`src/rtl/ald_pkg.sv`:
```
// Shared constants and types for the ALD valve output stage.
// Tick defaults match the ladder's timer presets (1 kHz ticks).
package ald_pkg;

    localparam int CH_SV1  = 0;
    localparam int CH_SV4  = 1;
    localparam int CH_VV1  = 2;
    localparam int CH_VV2  = 3;
    localparam int CH_HEAT = 4;
    localparam int CH_MFCW = 5;

    localparam int DEF_N_CH    = 6;
    localparam int DEF_MIN_ON  = 20;
    localparam int DEF_MIN_OFF = 20;
    localparam int DEF_DEAD    = 50;
    localparam int DEF_WDOG    = 100;
    localparam int DEF_CNT_W   = 16;

    typedef enum logic [1:0] {
        OFF_READY,
        ON_HOLD,
        ON_READY,
        OFF_HOLD
    } chan_state_t;

endpackage

```
`src/rtl/ald_chan_timer.sv`:
```
// One output channel: min-on/min-off hold FSM with its tick counter.
// force_off overrides everything and parks the channel in OFF_HOLD.
module ald_chan_timer
    import ald_pkg::*;
#(
    parameter int CNT_W         = DEF_CNT_W,
    parameter int MIN_ON_TICKS  = DEF_MIN_ON,
    parameter int MIN_OFF_TICKS = DEF_MIN_OFF
) (
    input  logic clk,
    input  logic rst,
    input  logic tick,
    input  logic req,
    input  logic permit,
    input  logic force_off,
    output logic drv,
    output logic idle,
    output logic off_evt
);

    localparam logic [CNT_W-1:0] ON_LD  = CNT_W'(MIN_ON_TICKS);
    localparam logic [CNT_W-1:0] OFF_LD = CNT_W'(MIN_OFF_TICKS);

    chan_state_t      state, state_d;
    logic [CNT_W-1:0] cnt, cnt_d;

    always_ff @(posedge clk or negedge rst) begin
        if (!rst) begin
            state <= OFF_READY;
            cnt   <= '0;
        end else begin
            state <= state_d;
            cnt   <= cnt_d;
        end
    end

    // Loads below overwrite the decrement, so a coincident tick is dropped.
    always_comb begin
        state_d = state;
        cnt_d   = (tick && cnt != '0) ? cnt - CNT_W'(1) : cnt;
        if (force_off) begin
            state_d = OFF_HOLD;
            cnt_d   = OFF_LD;
        end else begin
            unique case (state)
                OFF_READY: if (req && permit) begin
                    state_d = ON_HOLD;
                    cnt_d   = ON_LD;
                end
                ON_HOLD:   if (cnt == '0) state_d = ON_READY;
                ON_READY:  if (!req) begin
                    state_d = OFF_HOLD;
                    cnt_d   = OFF_LD;
                end
                OFF_HOLD:  if (cnt == '0) state_d = OFF_READY;
                default:   state_d = OFF_READY;
            endcase
        end
    end

    always_comb begin
        drv     = (state == ON_HOLD) || (state == ON_READY);
        idle    = (state == OFF_READY);
        off_evt = drv && (state_d == OFF_HOLD);
    end

endmodule

```
`src/rtl/ald_valve_driver.sv`:
```
// Valve output stage: captures the ladder coil image, applies per-channel
// hold timers, the SV1/SV4 break-before-make interlock, estop and watchdog.
module ald_valve_driver
    import ald_pkg::*;
#(
    parameter int N_CH          = DEF_N_CH,
    parameter int MIN_ON_TICKS  = DEF_MIN_ON,
    parameter int MIN_OFF_TICKS = DEF_MIN_OFF,
    parameter int DEAD_TICKS    = DEF_DEAD,
    parameter int WDOG_TICKS    = DEF_WDOG,
    parameter int CNT_W         = DEF_CNT_W
) (
    input  logic            clk,
    input  logic            rst,
    input  logic            tick,
    input  logic            scan_valid,
    input  logic [N_CH-1:0] cmd,
    input  logic            estop,
    input  logic            fault_clr,
    output logic [N_CH-1:0] drv,
    output logic [N_CH-1:0] pending,
    output logic            conflict,
    output logic            wdog_fault
);

    localparam logic [CNT_W-1:0] DEAD_LD = CNT_W'(DEAD_TICKS);
    localparam logic [CNT_W-1:0] WDOG_MX = CNT_W'(WDOG_TICKS);
    localparam logic [CNT_W-1:0] WDOG_M1 = CNT_W'(WDOG_TICKS - 1);
    localparam logic [N_CH-1:0]  IL_MASK = N_CH'(3);

    logic [N_CH-1:0]  cmd_q, cmd_d;
    logic [N_CH-1:0]  idle, off_evt, permit;
    logic [CNT_W-1:0] dead, wdog_cnt;
    logic             wdog_trip, kill, both_req;

    // The channels act on the image being committed this cycle, giving
    // a single clk from scan_valid to drv.
    always_comb begin
        wdog_trip = !scan_valid && tick && (wdog_cnt == WDOG_M1);
        kill      = estop || wdog_trip;
        cmd_d     = cmd_q;
        if (scan_valid && !wdog_fault) cmd_d = cmd;
        if (kill) cmd_d = '0;
        both_req  = ((idle & cmd_d & IL_MASK) == IL_MASK);
        permit    = '1;
        permit[CH_SV1] = !drv[CH_SV4] && dead == '0 && !both_req;
        permit[CH_SV4] = !drv[CH_SV1] && dead == '0 && !both_req;
    end

    always_ff @(posedge clk or negedge rst) begin
        if (!rst) begin
            cmd_q      <= '0;
            dead       <= '0;
            wdog_cnt   <= '0;
            wdog_fault <= 1'b0;
            conflict   <= 1'b0;
        end else begin
            cmd_q <= cmd_d;
            if (kill || |(off_evt & IL_MASK)) dead <= DEAD_LD;
            else if (tick && dead != '0)      dead <= dead - CNT_W'(1);
            if (scan_valid || fault_clr)        wdog_cnt <= '0;
            else if (tick && wdog_cnt != WDOG_MX) wdog_cnt <= wdog_cnt + CNT_W'(1);
            if (wdog_trip)      wdog_fault <= 1'b1;
            else if (fault_clr) wdog_fault <= 1'b0;
            if (both_req)       conflict <= 1'b1;
            else if (fault_clr) conflict <= 1'b0;
        end
    end

    for (genvar i = 0; i < N_CH; i++) begin : g_ch
        ald_chan_timer #(
            .CNT_W        (CNT_W),
            .MIN_ON_TICKS (MIN_ON_TICKS),
            .MIN_OFF_TICKS(MIN_OFF_TICKS)
        ) u_ch (
            .clk      (clk),
            .rst      (rst),
            .tick     (tick),
            .req      (cmd_d[i]),
            .permit   (permit[i]),
            .force_off(kill),
            .drv      (drv[i]),
            .idle     (idle[i]),
            .off_evt  (off_evt[i])
        );
    end

    assign pending = cmd_q & ~drv;

endmodule

```
`config.mk`:
```
export PLATFORM = asap7
export DESIGN_NAME = ald_valve_driver
export DESIGN_NICKNAME = d
export VERILOG_FILES = /design/src/rtl/ald_pkg.sv /design/src/rtl/ald_chan_timer.sv /design/src/rtl/ald_valve_driver.sv
export SDC_FILE = /design/constraint.sdc
export NUM_CORES = 1
export LEC_CHECK = 0
export ABC_CLOCK_PERIOD_IN_PS = 260
export BUFFER_PORTS_ARGS = -buffer_cell BUFx2_ASAP7_75t_R
export CAP_MARGIN = 10
export CORE_ASPECT_RATIO = 1.25
export CORE_MARGIN = 1.5
export CORE_UTILIZATION = 57
export CORNER = BC
export CTS_CLUSTER_DIAMETER = 10
export DETAILED_ROUTE_END_ITERATION = 8
export PLACE_DENSITY = 0.79
export SETUP_SLACK_MARGIN = 10.0
export SYNTH_ARGS = -nofsm -noshare
export SYNTH_HDL_FRONTEND = slang
export SYNTH_HIERARCHICAL = 1
export SYNTH_MINIMUM_KEEP_SIZE = 0
export SYNTH_SLANG_ARGS = --single-unit
```
`constraint.sdc`:
```
# times in ps, capacitances in fF
create_clock -name clk -period 260 [get_ports clk]
set_input_delay 0 -clock clk [delete_from_list [all_inputs] [get_ports clk]]
set_output_delay 0 -clock clk [all_outputs]
set_load 5 [all_outputs]
```
==> results by group, run 1 <==
Hold path
  – HP Start: fault_clr
  – HP Class: input port to flip-flop

Layout
  – NumNets Final: 1217
  – Seq. cell area: 56.10 um^2
  – Layout overhead on the synthesized area: 17.59%
  – Layout cell share with drive strength beyond 1: 29.47%
  – Filler cells: 1169
  – Diode count: 0
  – Multi-input gate area: 72.87 um^2

Placement
  – GP Congestion: 0.5432
  – DPL Wire Length: 1724 um
  – Count of buffers from port buffering: 25

CTS
  – # H-tree levels: 4
  – Clock tree buffer depth: 2
  – Clock Latency Late Sink: 64 ps
  – Root Buffer: BUFx4
  – CTS clk-pin slew, worst paths: 14 ps
  – CTS sink count: 148
  – Total CTS buffers: 17
  – TritonCTS clock tree: built

Detailed routing
  – Via count: 9697
  – Routed wire length: 2476 um
  – Initial drt markers: 160
  – Drt wl/cell: 1.842 um
  – Vias per cell: 7.215
  – Pre-antenna DRT Iters: 4
  – Remaining DRCs: 0
  – Post-route ant nets: 0

Floorplanning
  – Die width: 16.91 um
  – IO Pins: 26
  – Die height: 20.39 um
  – FP Rows: 63
  – Die area: 344.8 um^2
  – Total core area: 236.1 um^2
  – Initial core utilization: 58.40%

Setup path
  – Critical Path AT: 313 ps
  – Maximum fanout along the worst path: 8
  – Worst Setup SP: wdog_cnt[10]$_DFFE_PN0P_
  – Setup CP Type: flip-flop to flip-flop
  – Endpoint class of the critical path: flip-flop
  – RR Startpoint: wdog_cnt[10]$_DFFE_PN0P_
  – Worst EP required: 308 ps
  – CP Launch Type: flip-flop

Yosys
  – Yosys Warn Count: 38
  – Synth Cell Area: 137.9 um^2
  – Post-Syn Instances: 941
  – Avg Inst Size Synth: 0.1465 um^2

STA
  – RSZ-0062 raised after global routing: true
  – Max Clk Rate: 3.777 GHz
  – Period utilization: 101.8%
  – Crit path time final: 264.8 ps
  – Worst slew margin relative to its limit: 44.84%
  – Final setup viols: 14
  – Final setup margin: -4.761 ps
  – Worst-Margin Slew: 176.5 ps
  – Setup_tns: -26.78 ps
  – Final slew viol count: 0
  – Final hold violations: 0
  – Clock Skew: 4.620 ps
  – Worst hold margin: 4.171 ps

Power and ir drop
  – LEAKAGE: 87.21 nW
  – PD cells: 10460 nW/um^2
  – Peak supply drop: 5.194 mV

GRT
  – Vias in the first global route: 9017
  – Grt total ovfl: 0
  – Total Routing Usage GR: 8.857%
  – First-pass GRT wire length: 4111 um
  – Pin count of the biggest net entering global routing: 62

Outcome
  – Status: finished with violations
  – Violated checks: negative setup slack

Job
  – Total of max-cap violations: 0
power by group:
part	internal [W]	switching [W]	total [W]
sequential	0.000563	0.0000304	0.000594
clock	0.000463	0.000377	0.000840
combinational	0.000112	0.000151	0.000263
total	0.00114	0.000558	0.00170
per-layer routing:
layer	share of wire, %	vias up	wire, um	GRT usage, %
M7	0	-	0	0
M6	0	0	0	0
M5	1.7	0	42	1.849
M4	7.8	44	193	1.780
M3	55	460	1358	19.45
M2	36	5477	882	19.81
M1	-	3716	-	-
area by class of cell:
class	count	share of cell area [%]
multi-input cells	650	44.95
repair buffers	154	8.535
tie cells	152	4.101
flip-flops and latches	148	34.61
clock buffers	20	2.473
inverters	82	2.248
clock inverters	12	0.8184
well taps	126	2.266
path summary, 6_finish.rpt:
| check | endpoint | slack (ps) | depth (start not counted) |
|---|---|---|---|
| hold reg to reg | g_ch[4].u_ch/cnt[15]$_DFF_PN0_ | 44 | 1 |
| hold / removal | conflict$_DFFE_PN0P_ | 4 | 7 |
| max in group asynchronous | wdog_cnt[8]$_DFFE_PN0P_ | 204 | 5 |
| setup reg to reg | g_ch[0].u_ch/cnt[2]$_DFF_PN0_ | -5 | 11 |
| min in group asynchronous | g_ch[2].u_ch/cnt[6]$_DFF_PN0_ | 5 | 5 |
| setup / recovery | g_ch[0].u_ch/cnt[2]$_DFF_PN0_ | -5 | 11 |
worst max-delay path, stage by stage, from the launching register on:
cell and delay (ps):
DFFASRHQNx1 43, AND4x1 26, AND5x2 29, BUFx3 15, AO211x2 24, BUFx3 15, OA211x2 19, AND3x1 18
AO21x1 14, AOI21x1 15, BUFx6f 21, NAND2x1 9
placed cells by master, fill, tap and decap left out, types with 6 or more instances in the layout:
cell / count
OA211x2: 13
BUFx3: 71
OA21x2: 51
AOI21x1: 30
NOR2x1: 40
AND2x4: 7
AND3x1: 56
AND2x2: 12
BUFx10: 16
AND3x2: 23
OR4x1: 17
BUFx6f: 21
NAND3x1: 30
TIEHIx1: 152
INVx1: 79
INVx5: 6
OR3x1: 41
AND5x2: 7
OAI21x1: 53
XOR2x2: 8
AND5x1: 8
OR3x2: 6
BUFx2: 61
NOR3x1: 11
OA31x2: 9
AOI211x1: 10
AND4x1: 52
AO21x1: 53
AO211x2: 6
XNOR2x2: 7
DFFASRHQNx1: 148
AO31x2: 7
NAND2x1: 70
stage by stage:
stage	power, W	cell area, um^2	std cells	utilization (%)	worst slack, ps
5_1_grt	0.001740	162.1	1344	68.67	-11.50
6_report	0.001696	162.1	1344	68.67	-4.761
4_1_cts	0.001694	161.4	1338	68.36	-1.741
3_5_place_dp	0.0008367	150.7	1247	63.86	-11.13
2_1_floorplan	0.0007903	145.0	1086	-	-19.57
3_3_place_gp	0.0008342	150.7	1247	63.86	-8.731
flip-flops by register name (all words and copies together), names as in the netlist:
| register | flops |
|---|---|
| g_ch.u_ch/cnt | 96 |
| dead | 16 |
| wdog_cnt | 16 |
| g_ch.u_ch/state | 12 |
| cmd_q | 6 |
| conflict | 1 |
| wdog_fault | 1 |
timing repair:
action,CTS,global route
gates resized for setup,11,7
setup buffers,23,4
setup endpoints to repair,73,87
hold endpoints to repair,82,1
hold buffers,36,1
pin swaps,21,14
gates cloned,0,1
No activity file was read; power rests on OpenSTA's default activity.
==> run 2, diff against run 1 <==
Settings changed: ABC_CLOCK_PERIOD_IN_PS 260 to 275, CORE_UTILIZATION 57 to 59, PLACE_DENSITY 0.79 to 0.78.
Clock period 260 ps to 275 ps, I/O delays scaled along.
==> run 2 against run 1 <==
Effect of this change:
- the flow now finishes without violations
- die area shrank 2.8%
- flip-flop and latch count is the same
- sequential share of layout area grew 0.47 points
- first-iteration DRC count grew 61%
- via count shrank 0.91%
- critical path depth shrank 1
- routed wire length shrank 2.7%
- register-to-register slack gained 11 ps
- clock skew grew 2.7 ps
- sequential power shrank 5.1%
- highest routed layer unchanged
==> results by group, run 2 (same netlist as run 1, synthesis figures left out) <==
Outcome
  – Status: finished, final reports clean (was finished with violations)

GRT
  – Vias in the first global route: 8673 (was 9017)
  – Pin count of the biggest net entering global routing: 62 (unchanged)
  – Grt total ovfl: 0 (unchanged)
  – First-pass GRT wire length: 3978 um (was 4111 um)
  – Total Routing Usage GR: 8.683% (was 8.857%)

Floorplanning
  – Total core area: 227.8 um^2 (was 236.1 um^2)
  – Initial core utilization: 60.52% (was 58.40%)
  – IO Pins: 26 (unchanged)
  – FP Rows: 62 (was 63)
  – Die height: 20.09 um (was 20.39 um)
  – Die width: 16.67 um (was 16.91 um)
  – Die area: 334.9 um^2 (was 344.8 um^2)

Placement
  – GP Congestion: 0.5623 (was 0.5432)
  – Post-DP Area: 149.6 um^2 (was 150.7 um^2)
  – DPL Wire Length: 1683 um (was 1724 um)
  – Count of buffers from port buffering: 25 (unchanged)

CTS
  – CTS clk-pin slew, worst paths: 11 ps (was 14 ps)
  – Clock tree buffer depth: 2 (unchanged)
  – TritonCTS clock tree: built (unchanged)
  – Clock Latency Late Sink: 66 ps (was 64 ps)
  – Root Buffer: BUFx4 (unchanged)
  – # H-tree levels: 4 (unchanged)
  – CTS sink count: 148 (unchanged)
  – Total CTS buffers: 17 (unchanged)

Setup path
  – Critical Path AT: 315 ps (was 313 ps)
  – Setup CP Type: flip-flop to flip-flop (unchanged)
  – Crit path max-delay family: simple AND/OR/NAND/NOR gates (unchanged)
  – CP max stage delay: 43 ps (about the same)
  – Worst EP required: 321 ps (was 308 ps)
  – Maximum fanout along the worst path: 6 (was 8)
  – Critical Path Slowest Stage Cell: DFFASRHQNx1 (unchanged)
  – Most used cell, CP: AND4x1 (was BUFx3)
  – CP Launch Type: flip-flop (unchanged)
  – Endpoint class of the critical path: flip-flop (unchanged)
  – Critical path buffers and inverters: 2 (was 3)
  – Cell breakdown of the critical path: AND4x1 -> AND5x2 -> AOI21x1 -> BUFx6f -> OA211x2 -> AND4x1 -> AOI211x1 -> BUFx6f -> AND4x1 -> AO21x1 (was AND4x1 -> AND5x2 -> BUFx3 -> AO211x2 -> BUFx3 -> OA211x2 -> AND3x1 -> AO21x1 -> AOI21x1 -> BUFx6f -> NAND2x1)

Layout
  – Layout overhead on the synthesized area: 16.00% (was 17.59%)
  – Post-route cell area: 159.9 um^2 (was 162.1 um^2)
  – Diode count: 0 (unchanged)
  – Biggest regs: g_ch.u_ch/cnt: 96 flops, dead: 16 flops, wdog_cnt: 16 flops (unchanged)
  – Filler cells: 1157 (was 1169)
  – Leading cell types in the layout, fill and taps excluded: TIEHIx1, DFFASRHQNx1, INVx1 (unchanged)
  – Layout cell share with drive strength beyond 1: 27.84% (was 29.47%)
  – Most common cell after layout, fill and taps aside: TIEHIx1 (unchanged)
  – Max FFs per register: 96 (unchanged)
  – NumNets Final: 1196 (was 1217)
  – Biggest register: g_ch.u_ch/cnt (unchanged)

STA
  – Crit path time final: 269.1 ps (was 264.8 ps)
  – Clock Skew: 7.326 ps (was 4.620 ps)
  – Worst-Margin Slew: 137.6 ps (was 176.5 ps)
  – RSZ-0062 raised after global routing: true (unchanged)
  – Period utilization: 97.84% (was 101.8%)
  – Worst slew margin relative to its limit: 57.00% (was 44.84%)
  – Final slew viol count: 0 (unchanged)
  – Worst hold margin: 2.142 ps (was 4.171 ps)
  – Final hold violations: 0 (unchanged)
  – Max Clk Rate: 3.716 GHz (was 3.777 GHz)
  – Final setup viols: 0 (was 14)

Detailed routing
  – Routed wire length: 2410 um (was 2476 um)
  – Remaining DRCs: 0 (unchanged)
  – Via count: 9609 (was 9697)
  – Post-route ant nets: 0 (unchanged)
  – Vias per cell: 7.280 (was 7.215)
  – Drt wl/cell: 1.826 um (was 1.842 um)
  – Initial drt markers: 258 (was 160)
  – Pre-antenna DRT Iters: 4 (unchanged)

Power and ir drop
  – Internal power: 0.001135 W (was 0.001137 W)
  – Pwr Total: 0.001623 W (was 0.001696 W)
  – Switching Share: 30.09% (was 32.93%)
  – Clock share of power: 50.6% (was 49.5%)
  – P_sw: 0.0004884 W (was 0.0005585 W)
  – LEAKAGE: 84.71 nW (was 87.21 nW)
  – PD cells: 10150 nW/um^2 (was 10460 nW/um^2)
  – Logic pwr share: 14.7% (was 15.5%)
  – Peak supply drop: 5.324 mV (was 5.194 mV)
  – Sequential share of power: 34.7% (was 35.0%)

Hold path
  – HP Class: input port to flip-flop (unchanged)

Job
  – Total of max-cap violations: 0 (unchanged)
## run 2: changes by cell type in the layout (fill, tap and decap cells not counted), sizes merged
| cell | change |
|---|---|
| CKINVDC | -1 |
| BUF | -15 |
| INV | -6 |
## run 2: layout make-up
| type | count | area [um^2] | share of cell area, % |
|---|---|---|---|
| Multi-Input combinational cell | 650 | 72.62 | 45.41 |
| Timing Repair Buffer | 133 | 11.94 | 7.466 |
| Tie cell | 152 | 6.648 | 4.157 |
| Sequential cell | 148 | 56.10 | 35.08 |
| Inverter | 82 | 3.645 | 2.279 |
| Clock inverter | 5 | 0.4374 | 0.2735 |
| Tap cell | 124 | 3.616 | 2.261 |
| Clock buffer | 26 | 4.913 | 3.072 |
## run 2: path summary, 6_finish.rpt
| check | from | slack (ps) | depth (start not counted) | to |
|---|---|---|---|---|
| worst max-delay path | wdog_cnt[11]$_DFFE_PN0P_ | 6 | 10 | g_ch[4].u_ch/cnt[12]$_DFF_PN0_ |
| worst min-delay path | scan_valid | 2 | 4 | wdog_cnt[7]$_DFFE_PN0P_ |
| worst max register to register | wdog_cnt[11]$_DFFE_PN0P_ | 6 | 10 | g_ch[4].u_ch/cnt[12]$_DFF_PN0_ |
| worst min register to register | g_ch[4].u_ch/cnt[15]$_DFF_PN0_ | 43 | 1 | g_ch[4].u_ch/cnt[15]$_DFF_PN0_ |
| max in group asynchronous | rst | 175 | 7 | g_ch[5].u_ch/cnt[11]$_DFF_PN0_ |
| min in group asynchronous | rst | 10 | 6 | g_ch[4].u_ch/cnt[4]$_DFF_PN0_ |
## run 2: power groups by stage
stage	clock network, W	logic [W]	registers (W)
6_report	0.000821	0.000239	0.000564
3_5_place_dp	0	0.000216	0.000575
5_1_grt	0.000854	0.000250	0.000565
3_3_place_gp	0	0.000214	0.000575
4_1_cts	0.000826	0.000232	0.000563
2_1_floorplan	0	0.000178	0.000569
## run 2: repair_timing
action | 4_1_cts | 5_1_grt
pin swaps | 9 | 15
endpoints found under the setup margin | 42 | 44
hold buffers | 37 | 1
setup buffers | 10 | 7
gates cloned | 0 | 2
resized for setup | 3 | 7
endpoints found under the hold margin | 183 | 1
## run 2: worst min-delay path, delay by kind of cell
| kind | cells | cell delay [ps] |
|---|---|---|
| AND/OR/NAND/NOR | 2 | 47 |
| buffers and inverters | 2 | 28 |
## run 2: per-layer routing
metal  global-route usage (%)  vias to the layer above  wire length [um]
M1                          -                     3674                 -
M2                      20.23                     5438               887
M3                      18.46                      467              1297
M4                      1.722                       30               197
M5                      1.795                        0                27
M6                          0                        0                 0
M7                          0                        -                 0
## run 2: per-stage QoR
stage | util (%) | cells | TNS, ps | setup slack, ps
3_5_place_dp | 65.67 | 1232 | -0.5088 | -0.5088
4_1_cts | 69.73 | 1310 | 0 | 8.742
6_report | 70.21 | 1320 | 0 | 5.929
5_1_grt | 70.21 | 1320 | -1.177 | -1.114
3_3_place_gp | 65.67 | 1232 | 0 | 1.587
2_1_floorplan | - | 1086 | -5.049 | -5.049
==> run 3, diff against run 2 <==
Settings changed: RECOVER_POWER set to 50, TNS_END_PERCENT set to 20.
==> run 3 against run 2 <==
Effect of this change:
- routed wire length down 3.2%
- hold slack better by 1.0 ps
- sequential power is essentially flat
- critical path type unchanged
- setup slack improved by 6.4 ps
- count of clock-buffer cells in the layout is the same
- clock skew decreased by 2.6 ps
- via count fell by 1.4%
- clock power is 0.5% higher
- die area unchanged
- largest cell class unchanged
==> results by group, run 3 (same netlist as run 1, synthesis figures left out) <==
GRT
  – Total Routing Usage GR: 8.464% (was 8.683%)
  – First-pass GRT wire length: 3907 um (was 3978 um)
  – Vias in the first global route: 8646 (was 8673)
  – Pin count of the biggest net entering global routing: 62 (unchanged)
  – Grt total ovfl: 0 (unchanged)

Hold path
  – Hold Path Depth: 6 (was 4)
  – HP Class: input port to flip-flop (unchanged)

CTS
  – CTS sink count: 148 (unchanged)
  – Post-CTS Resized: 0 (was 3)
  – Total CTS buffers: 17 (unchanged)
  – Clock Latency Late Sink: 64 ps (was 66 ps)
  – CTS clk-pin slew, worst paths: 12 ps (was 11 ps)
  – Root Buffer: BUFx4 (unchanged)
  – TritonCTS clock tree: built (unchanged)
  – # H-tree levels: 4 (unchanged)
  – Clock tree buffer depth: 2 (unchanged)

Layout
  – Finished Layout Cells: 1304 (was 1320)
  – Layout overhead on the synthesized area: 14.15% (was 16.00%)
  – NumNets Final: 1180 (was 1196)
  – Leading cell types in the layout, fill and taps excluded: TIEHIx1, DFFASRHQNx1, INVx1 (unchanged)
  – Layout cell share with drive strength beyond 1: 26.61% (was 27.84%)
  – Max FFs per register: 96 (unchanged)
  – Biggest regs: g_ch.u_ch/cnt: 96 flops, dead: 16 flops, wdog_cnt: 16 flops (unchanged)
  – Most common cell after layout, fill and taps aside: TIEHIx1 (unchanged)
  – Final core utilization: 69.09% (was 70.21%)
  – Diode count: 0 (unchanged)
  – Biggest register: g_ch.u_ch/cnt (unchanged)

Detailed routing
  – Initial drt markers: 250 (was 258)
  – Routed wire length: 2334 um (was 2410 um)
  – Via count: 9479 (was 9609)
  – Vias per cell: 7.269 (was 7.280)
  – Post-route ant nets: 0 (unchanged)
  – Pre-antenna DRT Iters: 4 (unchanged)
  – Drt wl/cell: 1.790 um (was 1.826 um)
  – Remaining DRCs: 0 (unchanged)

Power and ir drop
  – Peak supply drop: 4.811 mV (was 5.324 mV)
  – Pwr Total: 0.001612 W (was 0.001623 W)
  – PD cells: 10240 nW/um^2 (was 10150 nW/um^2)
  – LEAKAGE: 81.98 nW (was 84.71 nW)

STA
  – Crit path time final: 262.6 ps (was 269.1 ps)
  – Final hold violations: 0 (unchanged)
  – Max Clk Rate: 3.808 GHz (was 3.716 GHz)
  – Final setup viols: 0 (unchanged)
  – Period utilization: 95.50% (was 97.84%)
  – Worst slew margin relative to its limit: 29.41% (was 57.00%)
  – Final slew viol count: 0 (unchanged)
  – RSZ-0062 raised after global routing: true (unchanged)
  – Worst-Margin Slew: 225.9 ps (was 137.6 ps)
  – Clock Skew: 4.773 ps (was 7.326 ps)

Setup path
  – R2r setup slk: 12 ps (was 6 ps)
  – Worst setup endpoint: g_ch[0].u_ch/cnt[12]$_DFF_PN0_ (was g_ch[4].u_ch/cnt[12]$_DFF_PN0_)
  – Register-to-Register Path Depth: 11 (was 10)
  – RR Startpoint: wdog_cnt[0]$_DFFE_PN0P_ (was wdog_cnt[11]$_DFFE_PN0P_)
  – Reg2Reg Capture Point: g_ch[0].u_ch/cnt[12]$_DFF_PN0_ (was g_ch[4].u_ch/cnt[12]$_DFF_PN0_)
  – Critical Path AT: 311 ps (was 315 ps)
  – Worst Setup SP: wdog_cnt[0]$_DFFE_PN0P_ (was wdog_cnt[11]$_DFFE_PN0P_)
  – Setup CP Type: flip-flop to flip-flop (unchanged)
  – CP Launch Type: flip-flop (unchanged)
  – Worst EP required: 324 ps (was 321 ps)
  – Maximum fanout along the worst path: 10 (was 6)
  – Endpoint class of the critical path: flip-flop (unchanged)

Job
  – Total of max-cap violations: 0 (unchanged)

Floorplanning
  – Total core area: 227.8 um^2 (unchanged)
  – Die area: 334.9 um^2 (unchanged)
  – Initial core utilization: 60.52% (unchanged)
  – FP Rows: 62 (unchanged)
  – Die width: 16.67 um (unchanged)
  – Die height: 20.09 um (unchanged)
  – IO Pins: 26 (unchanged)

Placement
  – Count of buffers from port buffering: 25 (unchanged)
  – Placed Cells: 1223 (was 1232)
  – DPL Wire Length: 1616 um (was 1683 um)
  – GP Congestion: 0.5531 (was 0.5623)

Outcome
  – Status: finished, final reports clean (unchanged)
==> run 3: how the worst min path moves through the flow <==
stage / slack (ps) / start / endpoint
2_1_floorplan: -17 / rst / cmd_q[0]$_DFF_PN0_
6_report: 3 / estop / cmd_q[0]$_DFF_PN0_
5_1_grt: 3 / estop / cmd_q[0]$_DFF_PN0_
3_5_place_dp: 12 / fault_clr / conflict$_DFFE_PN0P_
4_1_cts: 0.7 / estop / cmd_q[0]$_DFF_PN0_
3_3_place_gp: 12 / fault_clr / conflict$_DFFE_PN0P_
==> run 3: what timing repair did <==
| action | 4_1_cts | 5_1_grt |
|---|---|---|
| setup endpoints to repair | 24 | 33 |
| pin swaps | 2 | 5 |
| hold endpoints to repair | 96 | 0 |
| gates cloned | 1 | 0 |
| hold buffers | 42 | 0 |
| setup buffers | 1 | 6 |
==> run 3: critical path, stage by stage (launching register included) <==
cell and delay (ps):
DFFASRHQNx1 44, NOR2x1 14, AND4x1 22, BUFx6f 17, AO211x2 19, BUFx3 14, OA211x2 22, AND3x1 13
AO21x1 17, AOI21x1 21, BUFx6f 22, AND3x2 21
==> run 3: final cells by class <==
class                           instances  area, um^2
Clock buffer                           26       4.972
Clock inverter                          5      0.4228
Fill cell                            1174       70.42
Inverter                               82       3.616
Multi-Input combinational cell        651       72.39
Sequential cell                       148       56.10
Tap cell                              124       3.616
Tie cell                              152       6.648
Timing Repair Buffer                  116       9.608
==> run 3: where the power goes <==
group	switching [W]	leakage [nW]	internal, W	total, W
logic	0.000135	61.3	0.0000890	0.000224
registers	0.0000302	15.7	0.000533	0.000564
clock network	0.000317	4.97	0.000508	0.000825
==> run 3: stage by stage <==
step / setup TNS, ps / setup slack [ps] / hold slack (ps) / area [um^2]
2_1_floorplan: -5.049 / -5.049 / -16.90 / 144.6
3_3_place_gp: 0 / 4.638 / 11.76 / 148.4
3_5_place_dp: 0 / 3.717 / 11.67 / 148.4
4_1_cts: 0 / 10.36 / 0.6521 / 157.0
5_1_grt: 0 / 4.333 / 2.956 / 157.4
6_report: 0 / 12.37 / 3.186 / 157.4
==> run 3: routing by layer <==
layer  track usage, %  vias up  share of wire, %  wire length (um)
M7                  0        -                 0                 0
M6                  0        0                 0                 0
M5              1.534        0               1.1                26
M4              1.780       27               8.1               188
M3              18.22      412                54              1262
M2              19.54     5396                37               856
M1                  -     3644                 -                 -
